File: config.mk
export PLATFORM = asap7
export DESIGN_NAME = ram_access_arbiter
export DESIGN_NICKNAME = d
export VERILOG_FILES = /design/src/rtl/ram_access_arbiter.sv
export SDC_FILE = /design/constraint.sdc
export NUM_CORES = 1
export LEC_CHECK = 0
export ABC_AREA = 1
export BUFFER_PORTS_ARGS = -buffer_cell BUFx2_ASAP7_75t_R
export CAP_MARGIN = 30
export CORE_MARGIN = 1
export CORE_UTILIZATION = 35
export CORNER = TC
export DETAILED_ROUTE_END_ITERATION = 8
export HOLD_SLACK_MARGIN = 5.0
export PLACE_DENSITY_LB_ADDON = 0.15
export SYNTH_ARGS = -nofsm -noshare
export SYNTH_HDL_FRONTEND = slang
export SYNTH_SLANG_ARGS = --single-unit
File: constraint.sdc
# times in ps, capacitances in fF
create_clock -name clock -period 411 [get_ports clock]
set_input_delay 61.65 -clock clock [delete_from_list [all_inputs] [get_ports clock]]
set_output_delay 61.65 -clock clock [all_outputs]
set_load 1 [all_outputs]
File: src/rtl/ram_access_arbiter.sv
// Round-robin arbiter that gives two requesters turns on a single-port RAM.
// Each grant runs one fixed four-cycle sequence: setup, strobe, done/ack, idle.
module ram_access_arbiter #(
  parameter int ADDR_W = 5,
  parameter int DATA_W = 8
) (
  input  logic              clock,
  input  logic              reset,
  input  logic              req0,
  input  logic              we0,
  input  logic [ADDR_W-1:0] addr0,
  input  logic [DATA_W-1:0] wdata0,
  output logic              ack0,
  input  logic              req1,
  input  logic              we1,
  input  logic [ADDR_W-1:0] addr1,
  input  logic [DATA_W-1:0] wdata1,
  output logic              ack1,
  output logic [DATA_W-1:0] rdata,
  output logic              busy,
  output logic [ADDR_W-1:0] a_ram,
  output logic [DATA_W-1:0] d_ram,
  output logic              wren,
  output logic              clock_ram,
  input  logic [DATA_W-1:0] q_ram
);

  typedef enum logic [1:0] {
    IDLE   = 2'd0,
    SETUP  = 2'd1,
    STROBE = 2'd2,
    DONE   = 2'd3
  } state_t;

  state_t              state_q, state_d;
  logic                sel_q, sel_d;
  logic                last_gnt_q, last_gnt_d;
  logic                we_q, we_d;
  logic [ADDR_W-1:0]   addr_q, addr_d;
  logic [DATA_W-1:0]   wdata_q, wdata_d;
  logic [DATA_W-1:0]   rdata_q, rdata_d;
  logic [ADDR_W-1:0]   a_ram_q, a_ram_d;
  logic [DATA_W-1:0]   d_ram_q, d_ram_d;
  logic                wren_q, wren_d;
  logic                clock_ram_q, clock_ram_d;
  logic                ack0_q, ack0_d;
  logic                ack1_q, ack1_d;
  logic                busy_q, busy_d;
  logic                drive_s;

  // Next-state, grant latch and registered RAM/requester outputs.
  always_comb begin
    state_d    = state_q;
    sel_d      = sel_q;
    last_gnt_d = last_gnt_q;
    we_d       = we_q;
    addr_d     = addr_q;
    wdata_d    = wdata_q;
    case (state_q)
      IDLE: begin
        if (req0 || req1) begin
          if (req0 && req1) begin
            sel_d = ~last_gnt_q;
          end else if (req1) begin
            sel_d = 1'b1;
          end else begin
            sel_d = 1'b0;
          end
          last_gnt_d = sel_d;
          if (sel_d) begin
            we_d    = we1;
            addr_d  = addr1;
            wdata_d = wdata1;
          end else begin
            we_d    = we0;
            addr_d  = addr0;
            wdata_d = wdata0;
          end
          state_d = SETUP;
        end else begin
          state_d = IDLE;
        end
      end
      SETUP:   state_d = STROBE;
      STROBE:  state_d = DONE;
      DONE:    state_d = IDLE;
      default: state_d = IDLE;
    endcase

    // Outputs are registered from the next state so they align with it.
    drive_s     = (state_d == SETUP) || (state_d == STROBE);
    busy_d      = (state_d != IDLE);
    clock_ram_d = (state_d == STROBE);
    ack0_d      = (state_d == DONE) && !sel_d;
    ack1_d      = (state_d == DONE) && sel_d;
    if (drive_s) begin
      wren_d  = we_d;
      d_ram_d = wdata_d;
    end else begin
      wren_d  = 1'b0;
      d_ram_d = {DATA_W{1'b0}};
    end
    if (state_d == SETUP) begin
      a_ram_d = addr_d;
    end else begin
      a_ram_d = a_ram_q;
    end
    if ((state_q == STROBE) && !we_q) begin
      rdata_d = q_ram;
    end else begin
      rdata_d = rdata_q;
    end
  end

  // State and output registers with synchronous reset.
  always_ff @(posedge clock) begin
    if (reset) begin
      state_q     <= IDLE;
      sel_q       <= 1'b0;
      last_gnt_q  <= 1'b1;
      we_q        <= 1'b0;
      addr_q      <= {ADDR_W{1'b0}};
      wdata_q     <= {DATA_W{1'b0}};
      rdata_q     <= {DATA_W{1'b0}};
      a_ram_q     <= {ADDR_W{1'b0}};
      d_ram_q     <= {DATA_W{1'b0}};
      wren_q      <= 1'b0;
      clock_ram_q <= 1'b0;
      ack0_q      <= 1'b0;
      ack1_q      <= 1'b0;
      busy_q      <= 1'b0;
    end else begin
      state_q     <= state_d;
      sel_q       <= sel_d;
      last_gnt_q  <= last_gnt_d;
      we_q        <= we_d;
      addr_q      <= addr_d;
      wdata_q     <= wdata_d;
      rdata_q     <= rdata_d;
      a_ram_q     <= a_ram_d;
      d_ram_q     <= d_ram_d;
      wren_q      <= wren_d;
      clock_ram_q <= clock_ram_d;
      ack0_q      <= ack0_d;
      ack1_q      <= ack1_d;
      busy_q      <= busy_d;
    end
  end

  assign ack0      = ack0_q;
  assign ack1      = ack1_q;
  assign rdata     = rdata_q;
  assign busy      = busy_q;
  assign a_ram     = a_ram_q;
  assign d_ram     = d_ram_q;
  assign wren      = wren_q;
  assign clock_ram = clock_ram_q;

endmodule

==> flow_summary.yaml, run 1 <==
status:
  status: "finished clean"
clocking:
  cts_sinks: 39
  cts_tree: "built"
  cts_root_buffer: "BUFx2"
  clockBufferDepth: 2
  cts-resized-gates: 0
  cts_buffers: 5
  h-tree-depth: 2
  cts-hold-fix-buffers: 0
  post-cts-setup-buffers: 0
  clk_latency_ps: 54
  clk_pin_slew_worst_paths_ps: 40
setup_path:
  start_kind: "flip-flop"
  worst-setup-path-type: "reg2reg"
  cpPeakStageDelay_ps: 78
  slowest_stage: "DFFHQNx1"
  timing.rr.end: "d_ram[6]"
  path_cells: "NAND2x2 > NOR2x2 > BUFx3 > OR2x2 > AOI21x1"
  crit_required_ps: 449
  reg2reg_depth: 5
  endpoint_kind: "flip-flop"
  critPathMaxFanout: 16
  critPathTopFamily: "simple AND/OR/NAND/NOR gates"
  worst-path-buf-inv: 1
  reg2reg_from: "state_q[0]"
  r2r_setup_slack_ps: 140
  critical_path_arrival_ps: 309
die:
  io_pins: 66
  rows: 32
  start_util_pct: 36.5
  core_area_um2: 76.5
  die_area_um2: 119
  die_w_um: 10.9
  chipHeight_um: 10.9
logic_synthesis:
  yosys_most_used_dff: "DFFHQNx1"
  synth_area_per_cell_um2: 0.118
  synth.cell_area_um2: 27.9
  synth_comb_area_leader: "compound AO/OA/AOI/OAI gates"
  seq_area_frac_synth_pct: 40.7
  synth_fa_ha_area_share_pct: 0
  syn_nets: 276
  yosysWarnings: 1
  synth_common_cells: "INVx1, AOI21x1, DFFHQNx1"
  synth_area_leaders: "DFFHQNx1, AOI21x1, INVx1"
  syn_inst: 236
  synthArstFlopShare_pct: 0
  synth-simple-area-share_pct: 14.0
  synth-compound-area-share_pct: 30.1
  ys_ff_latch: 39
  synthDistinctLibCells: 18
  synth.most_common_cell: "INVx1"
  synth_top_cell_by_area: "DFFHQNx1"
  synthXorXnorAreaFrac_pct: 0
  yosysTopAreaCellShare_pct: 40.7
timing:
  setup_viol: 0
  hold_viol_final: 0
  fin_skew_ps: 5.23
  finalMaxSlewViolations: 0
  period_share_pct: 66.0
  fin_crit_ps: 271
  worstMarginPinSlew_ps: 173
  maxSlewHeadroom_pct: 46.0
  rsz0062_at_grt: "no"
  fmax_mhz: 3690
  setup_slack_ps: 140
  tns_ps: 0
place:
  dpl.hpwl_um: 379
  gp_congestion: 0.509
  numPortBuffers: 65
  dp_cells: 354
  post-place-ws_ps: 105
cells_and_area:
  drive_gt1_share_pct: 33.6
  diodes: 0
  nets: 337
  stdcell_count: 362
  area_delta_synth_final_pct: 23.4
global_route:
  grt_overflow: 0
  grt_first_pass_wirelength_um: 824
  grt_pass1_vias: 1964
  grt_max_degree: 24
  grt_use_total_pct: 5.24
detailed_routing:
  drt_wl_total_um: 489
  avgRoutedWirePerCell_um: 1.35
  ant_nets: 0
  routed_via_density: 5.14
  drc: 0
  first_pass_iters: 2
  vias: 1862
  drtIter0Drc: 13
hold_path:
  min_path_type: "in2reg"
  min_path_cells: 4
  hold_path_startpoint: "q_ram[6]"
  min_to: "rdata[6]"
power:
  p_leak_uw: 0.0277
  p_per_area_nw_per_um2: 9330
  vdd_drop_max_v: 0.00210
job:
  maxCapViolCount: 0
==> final cells by class <==
type / instances / area, µm²
clock inverters: 1 / 0.102
repair buffers: 67 / 4.91
inverters: 68 / 2.97
flip-flops and latches: 39 / 11.4
clock buffers: 7 / 0.919
multi-input cells: 116 / 12.3
fillers: 445 / 42.0
well taps: 64 / 1.87
==> how the worst max path moves through the flow <==
stage	start	to	slack, ps	cells past startpoint
2_1_floorplan	state_q[1]	rdata[6]	200	6
6_report	state_q[0]	d_ram[6]	140	5
3_3_place_gp	req1	wdata_q[7]	108	6
4_1_cts	state_q[0]	d_ram[7]	139	5
3_5_place_dp	req1	wdata_q[4]	105	6
5_1_grt	state_q[0]	wdata_q[2]	129	5
==> logic make-up (layout without fill, tap and decap cells) <==
logic type | after synthesis | in the layout
AOI/OAI and AO/OA | 74 | 74
and+or+nand+nor | 42 | 42
buffers and inverters | 81 | 143
DFF | 39 | 39
==> routing by layer <==
metal / vias to the layer above / routed length [µm] / GRT usage, %
M2: 918 / 213 / 11.7
M1: 826 / - / -
M3: 78 / 205 / 9.07
M5: 0 / 35 / 2.76
M6: 0 / 0 / 0
M7: - / 0 / 0
M4: 40 / 35 / 2.39
==> layout by cell type, fill, tap and decap left out <==
cell      Yosys  layout
BUFx4f        2       1
BUFx24        0       1
INVx1        68      68
AND2x2        1       1
NAND2x1       6       6
AND3x1        3       3
NAND2x2       1       1
OR2x2         9       9
NOR2x1       18      18
OR3x1         1       1
BUFx2         4      70
AO21x1        2       2
DFFHQNx1     39      39
BUFx3         5       2
AOI21x1      45      45
OAI21x1      16      16
OA21x2       11      11
NOR2x2        3       3
INVx5         0       1
==> where the power goes <==
group	internal, µW	switching (µW)
sequential	138	6.56
combinational	38.1	57.0
clock	42.5	39.8
==> worst register-to-register path, delay by kind of cell, from the launching register on <==
kind / cells / stage delay, ps
AO/OA/AOI/OAI: 1 / 12
buffers and inverters: 1 / 52
flip-flops: 1 / 78
AND/OR/NAND/NOR: 3 / 113
==> sequential cells by signal (all words and copies together) (netlist names) <==
signal and count:
wdata_q 8, ack0 1, state_q 2, sel_q 1
busy 1, clock_ram 1, ack1 1, d_ram 8
last_gnt_q 1, we_q 1, rdata 8, wren 1
a_ram 5
==> stage by stage <==
stage	instance area [µm²]	hold WS, ps	util, %	total power, µW
floorplan	27.9	63.4	-	227
global placement	33.4	65.4	43.7	246
detailed placement	33.4	66.1	43.7	246
CTS	34.5	31.9	45.0	325
global route	34.5	29.2	45.0	333
finish	34.5	34.2	45.0	322
No activity file was read; power rests on OpenSTA's default activity.
==> run 2: changes to the inputs <==
==> constraint.sdc (replaced) <==
# times in ps, capacitances in fF
create_clock -name clock -period 220 [get_ports clock]
set_input_delay 33 -clock clock [delete_from_list [all_inputs] [get_ports clock]]
set_output_delay 33 -clock clock [all_outputs]
set_load 1 [all_outputs]
==> flow_summary.yaml, run 2 (same netlist as run 1, synthesis figures left out) <==
status:
  status: "finished clean"
cells_and_area:
  nets: 359
  nFillCells: 434
  multi_input_area_um2: 12.3
  layout.cells.most_common_list: "BUFx2, INVx1, AOI21x1"
  drive_gt1_share_pct: 38.1
  area_delta_synth_final_pct: 31.2
  final_common_cell: "BUFx2"
  stdcell_count: 384
  diodes: 0
  final-seq-area_um2: 11.4
  fin_util_pct: 47.9
timing:
  finalMaxSlewViolations: 0
  period_share_pct: 96.3
  hold_viol_final: 0
  maxSlewHeadroom_pct: 81.9
  setup_viol: 0
  rsz0062_at_grt: "no"
  setup_slack_ps: 8.21
  fin_crit_ps: 212
  fmax_mhz: 4720
  worstMarginPinSlew_ps: 57.9
  fin_skew_ps: 4.67
clocking:
  clk_pin_slew_worst_paths_ps: 40
  cts_root_buffer: "BUFx2"
  cts_sinks: 39
  cts_buffers: 5
  h-tree-depth: 2
  cts_tree: "built"
  clockBufferDepth: 2
  clk_latency_ps: 54
place:
  numPortBuffers: 65
  dp_cells: 365
  post-place-ws_ps: -0.790
  dpl.hpwl_um: 394
  gp_congestion: 0.518
job:
  maxCapViolCount: 0
setup_path:
  crit_required_ps: 259
  start_kind: "flip-flop"
  endpoint_kind: "flip-flop"
  timing.rr.end: "wdata_q[3]"
  crit_start: "state_q[0]"
  endpoint: "wdata_q[3]"
  reg2reg_from: "state_q[0]"
  critPathMaxFanout: 10
  critical_path_arrival_ps: 250
  r2r_setup_slack_ps: 8
  worst-setup-path-type: "reg2reg"
  reg2reg_depth: 5
global_route:
  grt_use_total_pct: 5.42
  grt_max_degree: 24
  grt_overflow: 0
  grt_first_pass_wirelength_um: 848
  grt_pass1_vias: 2052
detailed_routing:
  first_pass_iters: 3
  routed_via_density: 5.12
  vias: 1966
  drtIter0Drc: 65
  ant_nets: 0
  drt_wl_total_um: 492
  drc: 0
  avgRoutedWirePerCell_um: 1.28
power:
  p_leak_uw: 0.0306
  p_per_area_nw_per_um2: 17100
  vdd_drop_max_v: 0.00356
  total_power_uw: 627
die:
  io_pins: 66
  rows: 32
  chipHeight_um: 10.9
  die_area_um2: 119
  start_util_pct: 36.5
  core_area_um2: 76.5
  die_w_um: 10.9
hold_path:
  min_path_type: "in2reg"
==> run 2: cell types whose count changed in the layout (fill, tap and decap cells not counted) <==
cell / delta
BUFx2: +8
BUFx3: +8
BUFx6f: +6
==> run 2: critical path: stages (launching register included) <==
cell,delay (ps)
DFFHQNx1,68
NAND2x2,26
NOR2x2,30
BUFx6f,31
OR2x2,28
AOI21x1,12
==> run 2: final cells by class <==
class	instances	share of cell area, %
clock buffer	7	2.51
clock inverter	1	0.279
inverter	68	8.12
multi-input combinational	116	33.6
sequential	39	31.1
tap	64	5.10
timing repair buffer	89	19.3
==> run 2: metal layers <==
metal / vias to the layer above / wire length (µm) / GRT usage (%)
M6: 0 / 0 / 0
M1: 870 / - / -
M4: 41 / 40 / 2.56
M7: - / 0 / 0
M2: 954 / 213 / 11.9
M3: 101 / 202 / 9.53
M5: 0 / 35 / 2.80
==> run 2: how the worst min path moves through the flow <==
stage	start	to	slack [ps]	cells after the start
floorplan	q_ram[0]	rdata[0]	53	3
global placement	sel_q	ack0	64	1
detailed placement	sel_q	ack0	64	1
CTS	addr0[3]	a_ram[3]	9	5
global route	addr0[1]	a_ram[1]	9	5
finish	addr0[3]	a_ram[3]	10	5
==> run 2: report_power, final <==
group / switching [µW] / leakage [µW] / internal, µW
sequential: 10.5 / 0.00871 / 257
clock: 73.9 / 0.00132 / 79.3
combinational: 113 / 0.0206 / 92.2
==> run 2: what timing repair did <==
action	CTS	global route
setup buffers	3	0
hold buffers	8	0
hold endpoints to repair	8	0
pin swaps	1	1
resized for setup	0	0
endpoints found under the setup margin	21	6
==> run 2: stage by stage <==
stage,TNS [ps],cell area [µm²],hold slack [ps]
after floorplan,0,27.9,53.1
after global placement,0,34.7,64.4
after detailed placement,-2.87,34.7,64.5
after CTS,0,36.6,9.49
after global routing,0,36.6,9.25
final,0,36.6,10.4
==> run 3: changes to the inputs <==
--- a/config.mk
+++ b/config.mk
@@ -12,6 +12,7 @@
 export CORE_UTILIZATION = 35
 export CORNER = TC
 export DETAILED_ROUTE_END_ITERATION = 8
+export GPL_TIMING_DRIVEN = 0
 export HOLD_SLACK_MARGIN = 5.0
 export PLACE_DENSITY_LB_ADDON = 0.15
 export SYNTH_ARGS = -nofsm -noshare
==> flow_summary.yaml, run 3 (same netlist as run 1, synthesis figures left out) <==
status:
  status: "finished clean"
setup_path:
  crit_start: "state_q[1]"
  path_cells: "NAND2x2 > NOR2x2 > BUFx3 > OR2x2 > AOI21x1"
  critPathTopFamily: "simple AND/OR/NAND/NOR gates"
  critPathMaxFanout: 8
  reg2reg_from: "state_q[1]"
  endpoint_kind: "flip-flop"
  critical_path_arrival_ps: 247
  worst-setup-path-type: "reg2reg"
  crit_required_ps: 259
  start_kind: "flip-flop"
  worst-path-buf-inv: 1
  slowest_stage: "DFFHQNx1"
  cpPeakStageDelay_ps: 73
job:
  maxCapViolCount: 0
power:
  p_leak_uw: 0.0301
  vdd_drop_max_v: 0.00449
  p_seq_share_pct: 43.0
  swShare_pct: 31.3
  total_power_uw: 625
  clkPwrFrac_pct: 24.9
  power_switching_uw: 195
  p_int_uw: 429
  p_per_area_nw_per_um2: 17200
  pwr-share-comb_pct: 32.1
cells_and_area:
  drive_gt1_share_pct: 38.1
  multi_input_area_um2: 12.3
  final-seq-area_um2: 11.4
  area_delta_synth_final_pct: 30.1
  diodes: 0
  nFillCells: 452
  layout.cells.most_common_list: "BUFx2, INVx1, AOI21x1"
  fin_util_pct: 47.5
  nets: 357
  final_common_cell: "BUFx2"
timing:
  fin_crit_ps: 208
  rsz0062_at_grt: "no"
  finalMaxSlewViolations: 0
  maxSlewHeadroom_pct: 78.2
  fmax_mhz: 4800
  setup_viol: 0
  fin_skew_ps: 5.14
  worstMarginPinSlew_ps: 69.8
  period_share_pct: 94.7
  hold_viol_final: 0
detailed_routing:
  drt_wl_total_um: 504
  avgRoutedWirePerCell_um: 1.32
  vias: 1922
  drc: 0
  ant_nets: 0
  routed_via_density: 5.03
  first_pass_iters: 2
  drtIter0Drc: 16
die:
  start_util_pct: 36.5
  core_area_um2: 76.5
  rows: 32
  die_w_um: 10.9
  die_area_um2: 119
  io_pins: 66
  chipHeight_um: 10.9
place:
  gp_congestion: 0.514
  numPortBuffers: 64
  dpl.hpwl_um: 404
clocking:
  h-tree-depth: 2
  clk_latency_ps: 54
  cts_sinks: 39
  cts_buffers: 5
  clk_pin_slew_worst_paths_ps: 36
  cts_tree: "built"
  clockBufferDepth: 2
  cts_root_buffer: "BUFx2"
global_route:
  grt_pass1_vias: 2018
  grt_max_degree: 13
  grt_first_pass_wirelength_um: 860
  grt_overflow: 0
  grt_use_total_pct: 5.55
hold_path:
  hold_path_startpoint: "q_ram[6]"
  min_path_type: "in2reg"
-- run 3: final timing paths --
path / slack [ps] / cells past startpoint / to
min reg2reg: 61 / 2 / d_ram[3]
min: 8 / 4 / rdata[6]
max: 12 / 5 / wdata_q[3]
max reg2reg: 12 / 5 / wdata_q[3]
-- run 3: layer usage --
| layer | share of wire (%) | up-vias | routed length (µm) | global-route usage, % |
|---|---|---|---|---|
| M2 | 43 | 942 | 217 | 11.9 |
| M4 | 7.7 | 39 | 39 | 2.69 |
| M1 | - | 866 | - | - |
| M5 | 7.9 | 0 | 40 | 3.07 |
| M3 | 41 | 75 | 207 | 9.76 |
| M6 | 0 | 0 | 0 | 0 |
| M7 | 0 | - | 0 | 0 |
-- run 3: worst reg2reg max path, delay by kind of cell (launching register included) --
family	cells	stage delay, ps
AO/OA/AOI/OAI	1	12
buffers and inverters	1	30
flip-flops	1	73
AND/OR/NAND/NOR	3	80
-- run 3: power groups by stage --
stage	sequential (µW)	clock, µW	combinational [µW]
after floorplan	279	0	146
after global placement	280	0	192
after detailed placement	280	0	193
after CTS	269	158	199
after global routing	270	164	212
final	268	156	200
-- run 3: what timing repair did --
item                                    in CTS  in global routing
pin swaps                                    0                  1
hold buffers                                 7                  0
setup buffers                                2                  2
gates resized for setup                      0                  4
endpoints found under the setup margin      10                 25
endpoints found under the hold margin        7                  0
-- run 3: final cells by class --
type | instances | share of cell area [%]
Multi-Input combinational cell | 116 | 33.9
Sequential cell | 39 | 31.3
Inverter | 68 | 8.23
Tap cell | 64 | 5.14
Timing Repair Buffer | 75 | 15.2
Clock buffer | 8 | 2.85
Buffer | 12 | 3.37
-- run 3: metrics by stage --
| stage | setup slack [ps] | hold slack [ps] | TNS, ps | cell area, µm² | cells |
|---|---|---|---|---|---|
| 2_1_floorplan | 8.88 | 53.1 | 0 | 27.9 | 236 |
| 3_3_place_gp | -3.67 | 64.5 | -8.87 | 34.5 | 364 |
| 3_5_place_dp | -4.89 | 65.0 | -17.0 | 34.5 | 364 |
| 4_1_cts | 0.00264 | 5.69 | 0 | 36.2 | 381 |
| 5_1_grt | 3.48 | 6.58 | 0 | 36.3 | 382 |
| 6_report | 11.6 | 8.27 | 0 | 36.3 | 382 |
